### src/rtl/serial_src_pkg.sv
// Shared types and width helpers for the serial bit source.
package serial_src_pkg;

  typedef enum logic {
    IDLE  = 1'b0,
    SHIFT = 1'b1
  } state_e;

  localparam int DEF_DATA_W = 8;
  localparam int DEF_DEPTH  = 4;

  // Bit counter width: indexes 0 .. data_w-1
  function automatic int cnt_width(input int data_w);
    return $clog2(data_w);
  endfunction

  // Level needs one extra bit so that a full FIFO (level == depth) is representable
  function automatic int level_width(input int depth);
    return $clog2(depth) + 1;
  endfunction

  localparam int DEF_CNT_W = cnt_width(DEF_DATA_W);
  localparam int DEF_LVL_W = level_width(DEF_DEPTH);

endpackage

### src/rtl/serial_src_fifo.sv
// Synchronous word FIFO with level count and synchronous flush.
module serial_src_fifo
  import serial_src_pkg::*;
#(
  parameter int DATA_W = DEF_DATA_W,
  parameter int DEPTH  = DEF_DEPTH
) (
  input  logic                                clk,
  input  logic                                reset_n,
  input  logic                                flush,
  input  logic                                push,
  input  logic [DATA_W-1:0]                   wdata,
  input  logic                                pop,
  output logic [DATA_W-1:0]                   rdata,
  output logic                                full,
  output logic                                empty,
  output logic [level_width(DEPTH)-1:0]       level
);

  localparam int PTR_W = $clog2(DEPTH);
  localparam int LVL_W = level_width(DEPTH);

  logic [DATA_W-1:0] mem_r [DEPTH];
  logic [PTR_W-1:0]  wr_ptr_r;
  logic [PTR_W-1:0]  rd_ptr_r;
  logic [LVL_W-1:0]  level_r;
  logic              push_ok_s;
  logic              pop_ok_s;

  assign full      = (level_r == LVL_W'(DEPTH));
  assign empty     = (level_r == {LVL_W{1'b0}});
  assign push_ok_s = push && !full && !flush;
  assign pop_ok_s  = pop && !empty && !flush;
  assign rdata     = mem_r[rd_ptr_r];
  assign level     = level_r;

  // Storage array; contents are don't-care while the level says empty
  always_ff @(posedge clk) begin
    if (push_ok_s) begin
      mem_r[wr_ptr_r] <= wdata;
    end
  end

  // Pointers wrap naturally because DEPTH is a power of two
  always_ff @(posedge clk) begin
    if (!reset_n || flush) begin
      wr_ptr_r <= {PTR_W{1'b0}};
      rd_ptr_r <= {PTR_W{1'b0}};
      level_r  <= {LVL_W{1'b0}};
    end else begin
      if (push_ok_s) begin
        wr_ptr_r <= wr_ptr_r + PTR_W'(1);
      end
      if (pop_ok_s) begin
        rd_ptr_r <= rd_ptr_r + PTR_W'(1);
      end
      case ({push_ok_s, pop_ok_s})
        2'b10:   level_r <= level_r + LVL_W'(1);
        2'b01:   level_r <= level_r - LVL_W'(1);
        default: level_r <= level_r;
      endcase
    end
  end

endmodule

### src/rtl/serial_bit_source.sv
// Buffers parallel words and serializes them one bit per clock, with no gap
// between back-to-back words and a fixed idle level otherwise.
module serial_bit_source
  import serial_src_pkg::*;
#(
  parameter int   DATA_W    = DEF_DATA_W,
  parameter int   DEPTH     = DEF_DEPTH,
  parameter bit   MSB_FIRST = 1'b1,
  parameter logic IDLE_BIT  = 1'b0
) (
  input  logic                      clk,
  input  logic                      reset_n,
  input  logic [DATA_W-1:0]         in_data,
  input  logic                      in_valid,
  output logic                      in_ready,
  input  logic                      flush,
  output logic                      d_out,
  output logic                      d_valid,
  output logic                      busy,
  output logic [$clog2(DEPTH):0]    fifo_level
);

  localparam int               CNT_W    = cnt_width(DATA_W);
  localparam logic [CNT_W-1:0] CNT_LAST = CNT_W'(DATA_W - 1);

  state_e            state_r, state_nx_s;
  logic [CNT_W-1:0]  cnt_r, cnt_nx_s;
  logic [DATA_W-1:0] sr_r, sr_nx_s;
  logic              d_out_r, d_out_nx_s;
  logic              d_valid_r, d_valid_nx_s;
  logic              load_s, shift_s, pop_s, push_s;
  logic              fifo_full_s, fifo_empty_s;
  logic [DATA_W-1:0] head_s;

  function automatic logic lead_bit(input logic [DATA_W-1:0] w);
    return MSB_FIRST ? w[DATA_W-1] : w[0];
  endfunction

  function automatic logic [DATA_W-1:0] advance(input logic [DATA_W-1:0] w);
    return MSB_FIRST ? {w[DATA_W-2:0], 1'b0} : {1'b0, w[DATA_W-1:1]};
  endfunction

  assign in_ready = !fifo_full_s && !flush;
  assign push_s   = in_valid && in_ready;
  assign busy     = (state_r == SHIFT) || !fifo_empty_s;
  assign d_out    = d_out_r;
  assign d_valid  = d_valid_r;

  serial_src_fifo #(
    .DATA_W (DATA_W),
    .DEPTH  (DEPTH)
  ) u_fifo (
    .clk     (clk),
    .reset_n (reset_n),
    .flush   (flush),
    .push    (push_s),
    .wdata   (in_data),
    .pop     (pop_s),
    .rdata   (head_s),
    .full    (fifo_full_s),
    .empty   (fifo_empty_s),
    .level   (fifo_level)
  );

  // Next-state, shift-register and output-bit decode
  always_comb begin
    state_nx_s   = state_r;
    cnt_nx_s     = cnt_r;
    sr_nx_s      = sr_r;
    d_out_nx_s   = IDLE_BIT;
    d_valid_nx_s = 1'b0;
    load_s       = 1'b0;
    shift_s      = 1'b0;
    pop_s        = 1'b0;
    if (flush) begin
      state_nx_s = IDLE;
      cnt_nx_s   = {CNT_W{1'b0}};
    end else begin
      case (state_r)
        IDLE: begin
          if (!fifo_empty_s) begin
            load_s = 1'b1;
          end else begin
            state_nx_s = IDLE;
          end
        end
        SHIFT: begin
          if (cnt_r != CNT_LAST) begin
            shift_s = 1'b1;
          end else if (!fifo_empty_s) begin
            load_s = 1'b1;
          end else begin
            state_nx_s = IDLE;
            cnt_nx_s   = {CNT_W{1'b0}};
          end
        end
        default: begin
          state_nx_s = IDLE;
          cnt_nx_s   = {CNT_W{1'b0}};
        end
      endcase
    end
    // The register holds the bits still to come; d_out carries the current one
    if (load_s) begin
      pop_s        = 1'b1;
      state_nx_s   = SHIFT;
      cnt_nx_s     = {CNT_W{1'b0}};
      d_out_nx_s   = lead_bit(head_s);
      sr_nx_s      = advance(head_s);
      d_valid_nx_s = 1'b1;
    end else if (shift_s) begin
      cnt_nx_s     = cnt_r + CNT_W'(1);
      d_out_nx_s   = lead_bit(sr_r);
      sr_nx_s      = advance(sr_r);
      d_valid_nx_s = 1'b1;
    end else begin
      sr_nx_s = sr_r;
    end
  end

  // State, counter, shift register and registered serial outputs
  always_ff @(posedge clk) begin
    if (!reset_n) begin
      state_r   <= IDLE;
      cnt_r     <= {CNT_W{1'b0}};
      sr_r      <= {DATA_W{1'b0}};
      d_out_r   <= IDLE_BIT;
      d_valid_r <= 1'b0;
    end else begin
      state_r   <= state_nx_s;
      cnt_r     <= cnt_nx_s;
      sr_r      <= sr_nx_s;
      d_out_r   <= d_out_nx_s;
      d_valid_r <= d_valid_nx_s;
    end
  end

endmodule

### config.mk
export PLATFORM = asap7
export DESIGN_NAME = serial_bit_source
export DESIGN_NICKNAME = d
export VERILOG_FILES = /design/src/rtl/serial_src_pkg.sv /design/src/rtl/serial_src_fifo.sv /design/src/rtl/serial_bit_source.sv
export SDC_FILE = /design/constraint.sdc
export NUM_CORES = 1
export LEC_CHECK = 0
export ABC_CLOCK_PERIOD_IN_PS = 390
export BUFFER_PORTS_ARGS = -buffer_cell BUFx2_ASAP7_75t_R
export CAP_MARGIN = 20
export CELL_PAD_IN_SITES_DETAIL_PLACEMENT = 1
export CELL_PAD_IN_SITES_GLOBAL_PLACEMENT = 1
export CORE_MARGIN = 2
export CORE_UTILIZATION = 30
export CORNER = TC
export DETAILED_ROUTE_END_ITERATION = 7
export PLACE_DENSITY_LB_ADDON = 0.3
export SLEW_MARGIN = 25
export SYNTH_ARGS = -nofsm -noshare
export SYNTH_HDL_FRONTEND = slang
export SYNTH_SLANG_ARGS = --single-unit
### constraint.sdc
# times in ps, capacitances in fF
create_clock -name clk -period 390 [get_ports clk]
set_input_delay 19.5 -clock clk [delete_from_list [all_inputs] [get_ports clk]]
set_output_delay 19.5 -clock clk [all_outputs]
set_load 0.5 [all_outputs]
### asap7_excerpts/config.mk
# Some lines of asap7/config.mk
# A value set with ?= is a default, which the design's own settings replace.
export DONT_USE_CELLS          = *x1p*_ASAP7* *xp*_ASAP7*
export DONT_USE_CELLS          += SDF* ICG*
export PLACE_DENSITY ?= 0.60
export MIN_ROUTING_LAYER       ?= M2
export MIN_CLK_ROUTING_LAYER   ?= M4
export MAX_ROUTING_LAYER       ?= M7
### asap7_excerpts/tech.lef
# Some lines of asap7/lef/asap7_tech_1x_201209.lef
LAYER M1
  TYPE ROUTING ;
  DIRECTION VERTICAL ;
  PITCH 0.036 ;
  WIDTH 0.018 ;
END M1
LAYER M2
  TYPE ROUTING ;
  DIRECTION HORIZONTAL ;
  WIDTH 0.018 ;
  PITCH 0.045 0.036 ;
END M2
LAYER M3
  TYPE ROUTING ;
  DIRECTION VERTICAL ;
  PITCH 0.036 ;
  WIDTH 0.018 ;
END M3
LAYER M4
  TYPE ROUTING ;
  DIRECTION HORIZONTAL ;
  PITCH 0.048 ;
  WIDTH 0.024 ;
END M4
LAYER M5
  TYPE ROUTING ;
  DIRECTION VERTICAL ;
  PITCH 0.048 ;
  WIDTH 0.024 ;
END M5
LAYER M6
  TYPE ROUTING ;
  DIRECTION HORIZONTAL ;
  PITCH 0.064 ;
  WIDTH 0.032 ;
END M6
LAYER M7
  TYPE ROUTING ;
  DIRECTION VERTICAL ;
  PITCH 0.064 ;
  WIDTH 0.032 ;
  TYPE ROUTING ;
  DIRECTION VERTICAL ;
END M7
# Some lines of asap7/lef/asap7sc7p5t_28_R_1x_220121a.lef
SITE asap7sc7p5t
  CLASS CORE ;
  SIZE 0.054 BY 0.270 ;
END asap7sc7p5t
### asap7_excerpts/setRC.tcl
# Some lines of asap7/setRC.tcl
# Resistance in kohm and capacitance in fF, per um of wire. Final timing uses extracted values instead.
set_layer_rc -layer M2 -resistance 4.62311E-02 -capacitance 1.84542E-01
set_layer_rc -layer M3 -resistance 3.63251E-02 -capacitance 1.53955E-01
set_layer_rc -layer M4 -resistance 2.03083E-02 -capacitance 1.89434E-01
set_layer_rc -layer M5 -resistance 1.93005E-02 -capacitance 1.71593E-01
set_layer_rc -layer M6 -resistance 1.18619E-02 -capacitance 1.76146E-01
set_layer_rc -layer M7 -resistance 1.25311E-02 -capacitance 1.47030E-01
set_wire_rc -signal -resistance 3.23151E-02 -capacitance 1.73323E-01
set_wire_rc -clock -resistance 5.13971E-02 -capacitance 1.44549E-01
### asap7_excerpts/cells.lib
/* An excerpt, not the whole library; the values are those that the flow read. Cells: for some kinds
   of gate, the type with the most total area after synthesis of the first run. It also covers part
   of the worst setup path after synthesis of the first run. Some of that path's arcs have their
   delay table, with only the index points near the path's slews and loads. The other tables are
   samples, cut to their first index points. Units and nominal conditions, the same in each file,
   are given once. Everything else is left out. */
/* asap7/lib/NLDM/asap7sc7p5t_AO_RVT_TT_nldm_211120.lib.gz */
library (asap7sc7p5t_AO_RVT_TT_nldm_211120) {
  delay_model : table_lookup;
  capacitive_load_unit (1,ff);
  leakage_power_unit : "1pW";
  time_unit : "1ps";
  voltage_unit : "1V";
  nom_temperature : 25;
  nom_voltage : 0.7;
  operating_conditions (PVT_0P7V_25C) {
    process : 1;
    temperature : 25;
    voltage : 0.7;
  }
  cell (AO21x1_ASAP7_75t_R) {
    area : 0.08748;
    leakage_power () {
      value : 121.333;
    }
    pin (Y) {
      direction : output;
      function : "(A1 * A2) + (B)";
      max_capacitance : 46.08;
    }
    pin (A1) {
      direction : input;
      capacitance : 0.556025;
    }
    pin (A2) {
      direction : input;
      capacitance : 0.57002;
    }
    pin (B) {
      direction : input;
      capacitance : 0.570737;
    }
  }
}
/* asap7/lib/NLDM/asap7sc7p5t_INVBUF_RVT_TT_nldm_220122.lib.gz */
library (asap7sc7p5t_INVBUF_RVT_TT_nldm_211120) {
  lu_table_template (delay_template_7x7_x1) {
    variable_1 : input_net_transition;
    variable_2 : total_output_net_capacitance;
  }
  cell (BUFx3_ASAP7_75t_R) {
    area : 0.08748;
    pin (Y) {
      direction : output;
      function : "A";
      max_capacitance : 92.16;
      timing () {
        related_pin : "A";
        timing_sense : positive_unate;
        timing_type : combinational;
        cell_rise (delay_template_7x7_x1) {
          index_1 ("10, 20, 40");
          index_2 ("2.88, 5.76, 11.52, 23.04");
          values ( \
            "19.5031, 23.7218, 31.6066, 46.9681", \
            "22.7706, 26.961, 34.7612, 50.1283", \
            "28.069, 32.3295, 40.228, 55.5787" \
          );
        }
      }
    }
    pin (A) {
      direction : input;
      capacitance : 0.62959;
    }
  }
}
/* asap7/lib/NLDM/asap7sc7p5t_SEQ_RVT_TT_nldm_220123.lib */
library (asap7sc7p5t_SEQ_RVT_TT_nldm_220123) {
  lu_table_template (delay_template_7x7) {
    variable_1 : input_net_transition;
    variable_2 : total_output_net_capacitance;
  }
  power_lut_template (passive_power_template_7x1) {
    variable_1 : input_transition_time;
  }
  cell (DFFHQNx1_ASAP7_75t_R) {
    area : 0.2916;
    leakage_power () {
      value : 229.737;
    }
    pin (QN) {
      direction : output;
      function : "IQN";
      max_capacitance : 46.08;
      timing () {
        related_pin : "CLK";
        timing_sense : non_unate;
        timing_type : rising_edge;
        cell_fall (delay_template_7x7) {
          index_1 ("5, 10");
          index_2 ("2.88, 5.76, 11.52");
          values ( \
            "58.9449, 71.3712, 92.0028", \
            "60.6831, 73.1098, 93.7363" \
          );
        }
      }
    }
    pin (CLK) {
      direction : input;
      capacitance : 0.474736;
      internal_power () {
        when : "(!D * !QN)";
        fall_power (passive_power_template_7x1) {
          index_1 ("5, 10");
          values ( \
            "0.573837, 0.570405" \
          );
        }
      }
    }
    pin (D) {
      direction : input;
      capacitance : 0.558822;
    }
    ff (IQN,IQNN) {
      clocked_on : "CLK";
      next_state : "!D";
    }
  }
}
/* asap7/lib/NLDM/asap7sc7p5t_SIMPLE_RVT_TT_nldm_211120.lib.gz */
library (asap7sc7p5t_SIMPLE_RVT_TT_nldm_211120) {
  lu_table_template (delay_template_7x7_x1) {
    variable_1 : input_net_transition;
    variable_2 : total_output_net_capacitance;
  }
  power_lut_template (power_template_7x7_x1) {
    variable_1 : input_transition_time;
    variable_2 : total_output_net_capacitance;
  }
  cell (AND3x1_ASAP7_75t_R) {
    area : 0.08748;
    pin (Y) {
      direction : output;
      function : "(A * B * C)";
      max_capacitance : 46.08;
      timing () {
        related_pin : "C";
        timing_sense : positive_unate;
        timing_type : combinational;
        cell_rise (delay_template_7x7_x1) {
          index_1 ("10, 20");
          index_2 ("0.72, 1.44");
          values ( \
            "24.2844, 28.0267", \
            "26.0358, 29.7683" \
          );
        }
      }
    }
    pin (A) {
      direction : input;
      capacitance : 0.589755;
    }
    pin (B) {
      direction : input;
      capacitance : 0.553015;
    }
    pin (C) {
      direction : input;
      capacitance : 0.55229;
    }
  }
  cell (NAND2x1_ASAP7_75t_R) {
    area : 0.08748;
    leakage_power () {
      value : 91.2355;
    }
    pin (Y) {
      direction : output;
      function : "(!A) + (!B)";
      max_capacitance : 46.08;
      timing () {
        related_pin : "B";
        timing_sense : negative_unate;
        timing_type : combinational;
        cell_fall (delay_template_7x7_x1) {
          index_1 ("10, 20");
          index_2 ("0.72, 1.44");
          values ( \
            "8.14373, 10.2745", \
            "10.2158, 13.1088" \
          );
        }
      }
      internal_power () {
        related_pin : "B";
        rise_power (power_template_7x7_x1) {
          index_1 ("5, 10, 20");
          index_2 ("0.72, 1.44, 2.88");
          values ( \
            "0.193895, 0.201608, 0.207855", \
            "0.186267, 0.19231, 0.1993", \
            "0.178721, 0.183319, 0.190284" \
          );
        }
      }
    }
    pin (A) {
      direction : input;
      capacitance : 0.990183;
    }
    pin (B) {
      direction : input;
      capacitance : 0.990331;
    }
  }
}
# Word level (Yosys, flattened, before mapping)
# Memory sizes are Yosys's and may differ from the RTL's. A register that Yosys moved wholly into a read port is not among the register bits.
# Index checks and enable logic that the tools add are counted.
[totals] register_bits=20 ram_bits=32 out_inout_bits=7 wordCells=68 memories=1
[memory_table] memory="u_fifo.mem_r" words=4 word_bits=8 read_ports=1 rd_clocked_by_memory_dff=1 write_ports=1 line_no="serial_src_fifo.sv:23" rtl="logic [DATA_W-1:0] mem_r [DEPTH];"
[classes] addsub=5 n_eq_ne=5 muxes=28 n_bitwise=2 reduce_logical=19
[ops] cell="2-to-1 mux 1 bit" count=16
[ops] cell="2-to-1 mux 8 bit" count=2
[ops] cell="2-to-1 mux 3 bit" count=5
[ops] cell="adder 3 x 1 -> 3 bit, second input constant" count=2
[ops] cell="logical AND 1 bit" count=6
[ops] cell="!= test 3 bit, second input constant" count=2
[ops] cell="one-hot mux 3 bit (2 select lines)" count=1
[ops] cell="nonzero test 3 bit" count=2
[ops] cell="adder 2 x 1 -> 2 bit, second input constant" count=2
[ops] cell="logical NOT 1 bit" count=4
[ops] cell="2-to-1 mux 2 bit" count=2
[ops] cell="one-hot mux 1 bit (2 select lines)" count=2
[ops] cell="nonzero test 2 bit" count=2
[ops] cell="== test 3 bit, second input constant" count=1
[ops] cell="logical NOT 3 bit" count=1
[ops] cell="AND reduction 3 bit" count=1
[ops] cell="subtractor 3 x 1 -> 3 bit, second input constant" count=1
[ops] cell="== test 2 x 1 -> 1 bit, second input constant" count=1
[ops] cell="== test 2 bit, second input constant" count=1
[ops] cell="logical OR 1 bit" count=2
[ops] cell="NOT 1 bit" count=2
[ops] cell="OR reduction 2 bit" count=1

# Longest topological paths before layout
# Gate-level depths: netlist of the first run.
[logic_depth] depth_word=10 depth_mapped=9

# Cells and area by module
# Synthesis of the first run repeated with hierarchy kept, for this count alone.
[hier_totals] cells_unflattened=294 area_unflattened_um2=37.879
[by_module_without_submodules] module="serial_src_fifo" instances=1 cells_each=222 area_per_inst_um2=28.285 seq_area_each_um2=11.956
[by_module_without_submodules] module="serial_bit_source" instances=1 cells_each=72 area_per_inst_um2=9.594 seq_area_each_um2=3.499

# Worst setup path after synthesis of the first run
# Ideal clock, no wire load.
[synth_path] path_type="reg2reg" start="reg u_fifo.level_r[1] (netlist: u_fifo.level[1])" end="mem u_fifo.mem_r[2][0] (netlist name)" t_arrival_ps=234.7 path_slack_ps=134.0 stages_incl_launch_ff=9 path_buffers=3 synth_period_minus_slack_ps=256.0 path_cell_list="DFFHQNx1 -> NAND2x2 -> OA211x2 -> BUFx6f -> AND3x1 -> BUFx3 -> BUFx6f -> NAND2x1 -> OAI21x1"
[synth_between] elab_chain_cells=8
[synth_lines] item="start: declaration" line_no="serial_src_fifo.sv:26" rtl="logic [LVL_W-1:0] level_r;"
[synth_lines] item="start signal: assignment" line_no="serial_src_fifo.sv:49" rtl="level_r <= {LVL_W{1'b0}};"
[synth_lines] item="start signal: assignment" line_no="serial_src_fifo.sv:58" rtl="2'b10: level_r <= level_r + LVL_W'(1);"
[synth_lines] item="start signal: assignment" line_no="serial_src_fifo.sv:59" rtl="2'b01: level_r <= level_r - LVL_W'(1);"
[synth_lines] item="== test 3 bit *" line_no="serial_src_fifo.sv:30" rtl="assign full = (level_r == LVL_W'(DEPTH));"
[synth_lines] item="logical NOT 1 bit *" line_no="serial_src_fifo.sv:32, serial_bit_source.sv:43"
[synth_lines] item="logical AND 1 bit" line_no="serial_bit_source.sv:43" rtl="assign in_ready = !fifo_full_s && !flush;"
[synth_lines] item="logical AND 1 bit" line_no="serial_bit_source.sv:44" rtl="assign push_s = in_valid && in_ready;"
[synth_lines] item="logical AND 1 bit * (2 in series)" line_no="serial_src_fifo.sv:32" rtl="assign push_ok_s = push && !full && !flush;"
[synth_lines] item="2-to-1 mux 1 bit *" line_no="serial_src_fifo.sv:39" rtl="if (push_ok_s) begin"
[synth_lines] item="2-to-1 mux 1 bit (not written as such) *" line_no="serial_src_fifo.sv:40" rtl="mem_r[wr_ptr_r] <= wdata;"
[synth_lines] item="end: declaration" line_no="serial_src_fifo.sv:23"
# Every way passes the cells marked *; elsewhere a longest branch is shown, timed or not.

# Worst setup path in the final report of the first run
[layout_path] start="reg u_fifo.level_r[0] (netlist: u_fifo.level[0])" end="mem u_fifo.mem_r[2][3] (netlist name)"
# Same word-level chain as after synthesis.

# Use of the excerpt's cells after synthesis of the first run
[synth_cell_usage] lib_cell="DFFHQNx1" count=53 total_area_um2=15.455
[synth_cell_usage] lib_cell="NAND2x1" count=32 total_area_um2=2.799
[synth_cell_usage] lib_cell="AO21x1" count=28 total_area_um2=2.449
[synth_cell_usage] lib_cell="AND3x1" count=8 total_area_um2=0.700
[synth_cell_usage] lib_cell="BUFx3" count=3 total_area_um2=0.262
[synth_cell_usage] lib_cell="types not in the excerpt (23)" count=153 total_area_um2=14.624
[synth_cell_usage] lib_cell="total" count=277 total_area_um2=36.290

# Cell delays on the worst setup path before layout of the first run
# Ideal clock, no wire load.
[synth_path_start] path_type="reg2reg" launch_clk_at_ps=0.0
[synth_arcs] lib_cell="DFFHQNx1" arc="CLK->QN" edges="rise->fall" input_transition_ps=0.0 fanout=6 load_cap_fF=5.29 cell_delay_ps=67.6 t_out_ps=67.6
[synth_arcs] lib_cell="NAND2x2" arc="B->Y" edges="fall->rise" input_transition_ps=50.2 fanout=3 load_cap_fF=1.69 cell_delay_ps=20.5 t_out_ps=88.1
[synth_arcs] lib_cell="OA211x2" arc="A2->Y" edges="rise->rise" input_transition_ps=21.9 fanout=1 load_cap_fF=1.20 cell_delay_ps=29.8 t_out_ps=118.0
[synth_arcs] lib_cell="BUFx6f" arc="A->Y" edges="rise->rise" input_transition_ps=13.9 fanout=10 load_cap_fF=7.61 cell_delay_ps=21.5 t_out_ps=139.4
[synth_arcs] lib_cell="AND3x1" arc="C->Y" edges="rise->rise" input_transition_ps=15.5 fanout=1 load_cap_fF=0.63 cell_delay_ps=24.8 t_out_ps=164.2
[synth_arcs] lib_cell="BUFx3" arc="A->Y" edges="rise->rise" input_transition_ps=13.0 fanout=7 load_cap_fF=7.30 cell_delay_ps=26.8 t_out_ps=191.0
[synth_arcs] lib_cell="BUFx6f" arc="A->Y" edges="rise->rise" input_transition_ps=25.5 fanout=10 load_cap_fF=7.30 cell_delay_ps=24.7 t_out_ps=215.7
[synth_arcs] lib_cell="NAND2x1" arc="B->Y" edges="rise->fall" input_transition_ps=15.3 fanout=1 load_cap_fF=1.25 cell_delay_ps=11.1 t_out_ps=226.8
[synth_arcs] lib_cell="OAI21x1" arc="B->Y" edges="fall->rise" input_transition_ps=13.1 fanout=1 load_cap_fF=0.56 cell_delay_ps=7.9 t_out_ps=234.7
[synth_path_end] t_arrival_ps=234.7 t_required_ps=368.8 path_slack_ps=134.0

==> results.yml, run 1 <==
sta:
  fin_hold_ws_ps: 0.8294
  rsz0062_at_grt: "no"
  final-setup-viol-count: 0
  fin_crit_ps: 327.0
  report.final.hold_viol_count: 0
  fin_crit_sh: 0.8384
  fmax_ghz: 3.058
  finalSetupTns_ps: 0
  slew_viol_final: 0
  worstMarginPinSlew_ps: 143.0
  clock_skew_ps: 4.146
  slew_headroom: 0.5532
hold_path:
  holdPathStages: 3
  min_to: "u_fifo.mem_r[1][1]$_DFFE_PP_"
  hp-start: "in_data[1]"
  min_path_type: "in -> reg"
cts:
  cts_tree: "built"
  clk_path_buf_depth: 2
  cts_root_buf: "BUFx4"
  cts_resized: 0
  htreeDepth: 2
  cts_buffers: 5
  insertion_delay_ps: 59
  cts.sinks: 53
  clk_pin_slew_worst_paths_ps: 29
critical_path:
  worstPathMaxFanout: 19
  crit_arrival_ps: 384
  critical_path_class: "reg -> reg"
  rr_endpoint: "u_fifo.mem_r[2][3]$_DFFE_PP_"
  required_ps: 447
  rr_worst_depth: 5
  rrSetupSlack_ps: 63
  critPathLaunchType: "flop"
  cp-end-kind: "flop"
  reg2reg_from: "u_fifo.level[0]$_SDFFE_PP0P_"
synthesis:
  syn_area_per_cell_sq_um: 0.1310
  synth_cell_types: 28
  synthesis.nets: 289
  yosysWarnings: 1
  synth_area_sq_um: 36.29
  netlist_instances: 277
  ys_seq_elements: 53
  seq_area_frac_synth: 0.4259
  ys_async_sr_fraction: 0
  synthFlopType: "DFFHQNx1"
grt:
  grt.overflow.total: 0
  grt_pass1_vias: 2226
  grt.total_usage: 0.03686
  grt_pass1_wl_um: 1100
  grt_max_degree: 33
layout:
  areaGrowthSynthToFinish_pct: 10.24
  finish.instance_area_sq_um: 40.01
  num_antenna_cells: 0
  drive_gt1_frac: 0.2900
  fin_util: 0.3396
  nets: 311
  num-fill-cells: 676
die:
  start_util: 0.3080
  core_area_sq_um: 117.8
  rows: 40
  pin_count: 19
  dieArea_sq_um: 224.9
  dieHeight_um: 15.00
  die_w_um: 15.00
power_and_ir_drop:
  combPwrFrac: 0.180
  clock_power_share: 0.243
  p_seq_frac: 0.578
  p_sw_frac: 0.2632
  pwr_density_cell_mw_per_mm2: 8527
  leakage_nw: 33.67
  cell_internal_pwr_uw: 251.3
  p_switching_uw: 89.79
  total_power_uw: 341.1
  ir_worst_vdd_mv: 2.253
placement:
  dp_hpwl_um: 497.4
  portBuffers: 18
  place.gp.congestion: 0.5206
  placed_cell_area_sq_um: 38.43
route:
  drc: 0
  antenna_left: 0
  viasPerCell: 6.258
  detail_route.wl_per_cell_um: 1.818
  routed_wl_um: 691
  vias: 2378
  drt_iter0_drc: 74
  first_pass_iters: 2
flow_run:
  drv_cap: 0
outcome:
  status: "finished clean"
[routing by layer]
layer  track usage  routed length (um)
M2         0.08979                 327
M3         0.06935                 321
M4        0.008136                  24
M5         0.01186                  18
M6               0                   0
M7               0                   0
[power by group through the flow]
| stage | Clock (mW) | Sequential, mW | Combinational, mW |
|---|---|---|---|
| 6_report | 0.0828 | 0.197 | 0.0613 |
| 5_1_grt | 0.0884 | 0.198 | 0.0650 |
| 4_1_cts | 0.0847 | 0.197 | 0.0618 |
| 3_5_place_dp | 0 | 0.204 | 0.0597 |
| 3_3_place_gp | 0 | 0.204 | 0.0593 |
| 2_1_floorplan | 0 | 0.202 | 0.0530 |
[flip-flops by register name, summed over array words and instances, names as in the netlist, named ones only]
register	count
state_r	1
u_fifo.mem_r	32
u_fifo.wr_ptr_r	2
u_fifo.level	3
d_out	1
u_fifo.rd_ptr_r	2
sr_r	7
cnt_r	3
[cell type report]
cell class / count / area, sq um / area share
Timing Repair Buffer: 32 / 2.377 / 0.05940
Inverter: 30 / 1.341 / 0.03353
Multi-Input combinational cell: 177 / 17.73 / 0.4431
Clock buffer: 7 / 0.6998 / 0.01749
Clock inverter: 1 / 0.07290 / 0.001822
Sequential cell: 53 / 15.45 / 0.3863
Tap cell: 80 / 2.333 / 0.05831
[placed cells by master, fill, tap and decap left out, types with 2 or more instances in the layout]
cell / instances
AND2x2: 7
AND3x1: 8
AND4x1: 14
AO21x1: 28
AO21x2: 2
AO32x1: 6
BUFx2: 30
BUFx3: 3
BUFx4: 5
DFFHQNx1: 53
INVx1: 28
INVx2: 2
NAND2x1: 32
NAND3x1: 2
NOR2x1: 22
OA211x2: 17
OA21x2: 11
OAI21x1: 6
OR3x1: 10
OR5x1: 2
XNOR2x2: 4
[logic make-up (layout without fill, tap and decap cells)]
logic type	count (synthesis)	count (layout)	synth area share
compound gates	73	73	0.2129
xor+xnor	5	5	0.02210
buf+inv	47	70	0.08558
flops	53	53	0.4259
simple gates	99	99	0.2535
[worst max-delay path by stage]
stage	slack (ps)	to	depth (start not counted)	start
3_3_place_gp	75	u_fifo.mem_r[1][5]$_DFFE_PP_	4	u_fifo.level[0]$_SDFFE_PP0P_
6_report	63	u_fifo.mem_r[2][3]$_DFFE_PP_	5	u_fifo.level[0]$_SDFFE_PP0P_
5_1_grt	49	u_fifo.mem_r[2][6]$_DFFE_PP_	5	u_fifo.level[0]$_SDFFE_PP0P_
3_5_place_dp	69	u_fifo.mem_r[1][5]$_DFFE_PP_	4	u_fifo.level[0]$_SDFFE_PP0P_
4_1_cts	62	u_fifo.mem_r[2][3]$_DFFE_PP_	5	u_fifo.level[0]$_SDFFE_PP0P_
2_1_floorplan	134	u_fifo.mem_r[2][0]$_DFFE_PP_	8	u_fifo.level[1]$_SDFFE_PP0P_
[Yosys cell counts (2+ instances only)]
library cell / number / area, sq um
BUFx3: 3 / 0.2624
OA211x2: 17 / 1.983
BUFx6f: 4 / 0.5832
NOR2x1: 22 / 1.925
AND2x2: 7 / 0.6124
OR3x1: 10 / 0.8748
AO21x1: 28 / 2.449
XNOR2x2: 4 / 0.6415
OAI21x1: 6 / 0.6998
AND3x1: 8 / 0.6998
NAND3x1: 2 / 0.3208
OA21x2: 11 / 1.123
OR5x1: 2 / 0.2333
AO32x1: 6 / 0.6998
NAND2x1: 32 / 2.799
DFFHQNx1: 53 / 15.45
AND4x1: 14 / 1.429
BUFx2: 9 / 0.6561
INVx1: 28 / 1.225
INVx2: 2 / 0.1166
AO21x2: 2 / 0.2041
[critical path: stages (launching register included)]
cell      delay, ps
DFFHQNx1         84
NAND2x2          28
OA211x2          62
AND3x1           89
NOR2x1           27
AO21x1           26
[timing repair]
| item | 4_1_cts | 5_1_grt |
|---|---|---|
| setup buffers | 0 | 0 |
| hold buffers | 11 | 0 |
| hold endpoints to repair | 36 | 0 |
[per-stage QoR]
step / std cells / setup WS, ps
4_1_cts: 380 / 62.14
6_report: 380 / 63.03
3_5_place_dp: 361 / 69.49
3_3_place_gp: 361 / 74.75
5_1_grt: 380 / 49.20
2_1_floorplan: 277 / 134.0
Power figures use the tool's default switching activity.
==> run 2: changes to the inputs <==
- ABC_CLOCK_PERIOD_IN_PS: 390 -> 320
- clock period: 390 -> 320 ps (I/O delays scaled with it)
==> run 2 against run 1 <==
Cell count up 4.2%. Largest power group unchanged. Clock skew increased by 0.71 ps. Non-clock buffer count grew 16. Clock-buffer cell count down 1. Die area unchanged. Wire length fell by 2.7%. Clock power up 29%. Maximum frequency increased by 16%. Sequential power rose by 22%. Sequential share of layout area fell by 1.3 points. Critical path depth is 1 higher.
==> results.yml, run 2 (synthesized netlist as in run 1, its figures left out) <==
die:
  dieArea_sq_um: 224.9
  core_area_sq_um: 117.8
  start_util: 0.3080
  dieHeight_um: 15.00
  die_w_um: 15.00
  pin_count: 19
  rows: 40
layout:
  nets: 327
  num-fill-cells: 684
  final_common_cell: "DFFHQNx1"
  stdcell_count: 396
  reg_top3: "u_fifo.mem_r x32, sr_r x7"
  areaGrowthSynthToFinish_pct: 14.10
  largest_register: "u_fifo.mem_r"
  num_antenna_cells: 0
  largest_register_ffs: 32
  drive_gt1_frac: 0.3259
  layout_common_cells: "53 x DFFHQNx1, 39 x BUFx2, 32 x NAND2x1"
power_and_ir_drop:
  leakage_nw: 35.81
  ir_worst_vdd_mv: 2.704
  p_switching_uw: 111.0
  clock_power_share: 0.252
  p_seq_frac: 0.564
  combPwrFrac: 0.183
  p_sw_frac: 0.2610
  pwr_density_cell_mw_per_mm2: 10270
  cell_internal_pwr_uw: 314.3
  total_power_uw: 425.4
route:
  drt_iter0_drc: 83
  vias: 2366
  viasPerCell: 5.975
  antenna_left: 0
  routed_wl_um: 672
  drc: 0
  first_pass_iters: 3
  detail_route.wl_per_cell_um: 1.697
critical_path:
  worstPathMaxFanout: 12
  rr_endpoint: "u_fifo.mem_r[2][6]$_DFFE_PP_"
  critPathLaunchType: "flop"
  required_ps: 378
  critical_path_class: "reg -> reg"
  crit_arrival_ps: 339
  worstSetupEndpoint: "u_fifo.mem_r[2][6]$_DFFE_PP_"
  cp-end-kind: "flop"
  rrSetupSlack_ps: 39
  rr_worst_depth: 6
  setup.worst_path.start: "u_fifo.level[1]$_SDFFE_PP0P_"
  reg2reg_from: "u_fifo.level[1]$_SDFFE_PP0P_"
sta:
  slew_headroom: 0.6330
  fin_crit_sh: 0.8792
  worstMarginPinSlew_ps: 117.4
  fin_crit_ps: 281.3
  slew_viol_final: 0
  final-setup-viol-count: 0
  finalSetupTns_ps: 0
  fin_hold_ws_ps: 6.200
  fmax_ghz: 3.554
  report.final.hold_viol_count: 0
  clock_skew_ps: 4.852
  rsz0062_at_grt: "no"
cts:
  cts_tree: "built"
  cts_buffers: 5
  clk_path_buf_depth: 2
  cts.sinks: 53
  htreeDepth: 2
  insertion_delay_ps: 60
  cts_root_buf: "BUFx4"
  clk_pin_slew_worst_paths_ps: 31
  cts_setup_buffers: 0
grt:
  grt_pass1_wl_um: 1122
  grt_pass1_vias: 2334
  grt.total_usage: 0.03689
  grt.overflow.total: 0
  grt_max_degree: 33
placement:
  place.gp.congestion: 0.5256
  portBuffers: 18
  dp_hpwl_um: 495.8
  placed_cells: 367
outcome:
  status: "finished clean"
hold_path:
  hp-start: "in_data[3]"
  min_path_type: "in -> reg"
flow_run:
  drv_cap: 0
run 2: stage by stage:
stage	setup slack [ps]	util	instance area (sq um)
2_1_floorplan	64.03	-	36.29
3_3_place_gp	43.07	0.3312	39.02
3_5_place_dp	42.52	0.3312	39.02
4_1_cts	41.10	0.3509	41.33
5_1_grt	28.15	0.3515	41.41
6_report	38.66	0.3515	41.41
run 2: layer usage:
layer  track usage  vias to the layer above  routed length (um)
M2         0.09308                     1286                 331
M7               0                        -                   0
M4        0.007963                       10                  24
M3         0.06764                       52                 300
M1               -                     1018                   -
M5         0.01080                        0                  16
M6               0                        0                   0
run 2: layout make-up:
cell class,count,area (sq um),area share
Clock buffer,6,0.7144,0.01725
Clock inverter,2,0.1458,0.003521
Inverter,30,1.341,0.03239
Multi-Input combinational cell,177,17.73,0.4282
Sequential cell,53,15.45,0.3732
Tap cell,80,2.333,0.05634
Timing Repair Buffer,48,3.689,0.08908
run 2: how the worst min path moves through the flow:
stage,endpoint,cells past startpoint
floorplan,u_fifo.mem_r[2][0]$_DFFE_PP_,2
global placement,u_fifo.mem_r[2][2]$_DFFE_PP_,2
detailed placement,u_fifo.mem_r[1][2]$_DFFE_PP_,2
CTS,cnt_r[2]$_SDFFE_PP0P_,3
global route,u_fifo.mem_r[3][3]$_DFFE_PP_,4
finish,u_fifo.mem_r[3][3]$_DFFE_PP_,4
run 2: timing repair:
| action | 4_1_cts | 5_1_grt |
|---|---|---|
| hold buffers | 20 | 1 |
| resized for setup | 0 | 0 |
| endpoints found under the hold margin | 36 | 1 |
run 2: power groups by stage:
| stage | Combinational (mW) | Clock (mW) | Sequential [mW] |
|---|---|---|---|
| 3_3_place_gp | 0.0735 | 0 | 0.249 |
| 4_1_cts | 0.0786 | 0.111 | 0.240 |
| 3_5_place_dp | 0.0740 | 0 | 0.249 |
| 6_report | 0.0779 | 0.107 | 0.240 |
| 5_1_grt | 0.0830 | 0.116 | 0.241 |
| 2_1_floorplan | 0.0646 | 0 | 0.246 |
run 2: critical path, cell delays in order (launching register included):
cell	delay [ps]
DFFHQNx1	80
NAND2x2	22
OA211x2	51
AND3x1	52
BUFx6f	33
NOR2x1	12
AO21x1	23
==> run 3: changes to the inputs <==
- RECOVER_POWER: default -> 100
==> run 3 against run 2 <==
Die area stayed put. Cell count unchanged. Combinational power hardly changed. Worst setup slack got worse by 9.0 ps. Via count stayed put. Largest power group unchanged. Hold slack improved by 0.11 ps. Global-route usage unchanged.
==> results.yml, run 3 (synthesized netlist as in run 1, its figures left out) <==
outcome:
  status: "finished clean"
cts:
  cts_buffers: 5
  clk_pin_slew_worst_paths_ps: 31
  insertion_delay_ps: 60
  clk_path_buf_depth: 2
  cts_resized: 0
  cts_tree: "built"
  htreeDepth: 2
  ctsHoldBuffers: 20
  cts_setup_buffers: 0
  cts.sinks: 53
  cts_root_buf: "BUFx4"
critical_path:
  cpMaxStageDelayCell: "DFFHQNx1"
  crit_arrival_ps: 349
  worstPathMaxFanout: 14
  crit_chain: "NAND2x2 -> OA211x2 -> AND3x1 -> BUFx2 -> NOR2x1 -> AO21x2"
  required_ps: 378
  setup.worst_path.start: "u_fifo.level[1]$_SDFFE_PP0P_"
  critical_path_class: "reg -> reg"
  reg2reg_from: "u_fifo.level[1]$_SDFFE_PP0P_"
  max_stage_delay_ps: 80
  critPathLaunchType: "flop"
  cp-end-kind: "flop"
placement:
  place.gp.congestion: 0.5256
  pre_cts_slack_ps: 42.52
  dp_hpwl_um: 495.8
  placed_cell_area_sq_um: 39.02
  portBuffers: 18
route:
  viasPerCell: 5.975
  antenna_left: 0
  drc: 0
  detail_route.wl_per_cell_um: 1.702
  drt_iter0_drc: 88
  vias: 2366
  first_pass_iters: 3
  routed_wl_um: 674
die:
  die_w_um: 15.00
  rows: 40
  dieArea_sq_um: 224.9
  core_area_sq_um: 117.8
  dieHeight_um: 15.00
  pin_count: 19
  start_util: 0.3080
grt:
  grt.overflow.total: 0
  grt_pass1_vias: 2334
  grt_max_degree: 33
  grt.total_usage: 0.03689
  grt_pass1_wl_um: 1122
power_and_ir_drop:
  p_sw_frac: 0.2609
  pwr_density_cell_mw_per_mm2: 10280
  p_switching_uw: 110.9
  cell_internal_pwr_uw: 314.0
  leakage_nw: 35.54
  ir_worst_vdd_mv: 2.699
  combPwrFrac: 0.183
  clock_power_share: 0.253
  p_seq_frac: 0.565
sta:
  rsz0062_at_grt: "no"
  slew_headroom: 0.6331
  clock_skew_ps: 4.899
  finalSetupTns_ps: 0
  fin_crit_ps: 290.4
  fin_crit_sh: 0.9074
  fin_ws_ps: 29.64
  slew_viol_final: 0
  report.final.hold_viol_count: 0
  fmax_ghz: 3.444
  final-setup-viol-count: 0
  worstMarginPinSlew_ps: 117.4
layout:
  nets: 327
  layout_common_cells: "53 x DFFHQNx1, 43 x BUFx2, 32 x NAND2x1"
  largest_register_ffs: 32
  num-fill-cells: 688
  finish.instance_area_sq_um: 41.33
  drive_gt1_frac: 0.3228
  largest_register: "u_fifo.mem_r"
  reg_top3: "u_fifo.mem_r x32, sr_r x7"
  final_common_cell: "DFFHQNx1"
  areaGrowthSynthToFinish_pct: 13.90
  num_antenna_cells: 0
flow_run:
  drv_cap: 0
hold_path:
  hp-start: "in_data[3]"
  min_path_type: "in -> reg"
run 3: cell types whose count changed in the layout (fill, tap and decap cells not counted):
cell / change
BUFx2: +4
BUFx3: -4
INVx1: +1
INVx2: -1
run 3: path summary, 6_finish.rpt:
kind              slack (ps)                           end  cells after the start
setup / recovery          30  u_fifo.mem_r[1][6]$_DFFE_PP_                      6
hold / removal             6  u_fifo.mem_r[3][3]$_DFFE_PP_                      4
setup reg to reg          30  u_fifo.mem_r[1][6]$_DFFE_PP_                      6
hold reg to reg           52  u_fifo.mem_r[2][7]$_DFFE_PP_                      1
run 3: cell type report:
| class | instances | area, sq um | share of cell area |
|---|---|---|---|
| inverter | 30 | 1.327 | 0.03210 |
| timing repair buffer | 48 | 3.630 | 0.08783 |
| tap | 80 | 2.333 | 0.05644 |
| multi-input combinational | 177 | 17.73 | 0.4289 |
| clock buffer | 6 | 0.7144 | 0.01728 |
| clock inverter | 2 | 0.1458 | 0.003527 |
| sequential | 53 | 15.45 | 0.3739 |
run 3: power groups by stage:
stage               Sequential [mW]  Combinational, mW  Clock (mW)
global route                  0.241             0.0826       0.116
global placement              0.249             0.0735           0
CTS                           0.240             0.0786       0.111
detailed placement            0.249             0.0740           0
finish                        0.240             0.0776       0.107
floorplan                     0.246             0.0646           0
run 3: through the flow:
step	hold slack [ps]	cells	power (mW)	util
2_1_floorplan	23.08	277	0.3111	-
3_3_place_gp	47.40	367	0.3225	0.3312
3_5_place_dp	47.72	367	0.3228	0.3312
4_1_cts	0.2424	395	0.4298	0.3509
5_1_grt	5.079	396	0.4402	0.3509
6_report	6.310	396	0.4249	0.3509
run 3: critical path: cells and delay by family (launching register included):
family                 cells  cell delay [ps]
AOI/OAI and AO/OA          2               77
buffers and inverters      1               47
DFF                        1               80
and+or+nand+nor            3               79
run 3: metal layers:
metal	GRT usage	wire, um	up-vias
M6	0	0	0
M5	0.01080	16	0
M3	0.06764	301	49
M7	0	0	-
M2	0.09308	332	1289
M4	0.007963	23	10
M1	-	-	1018
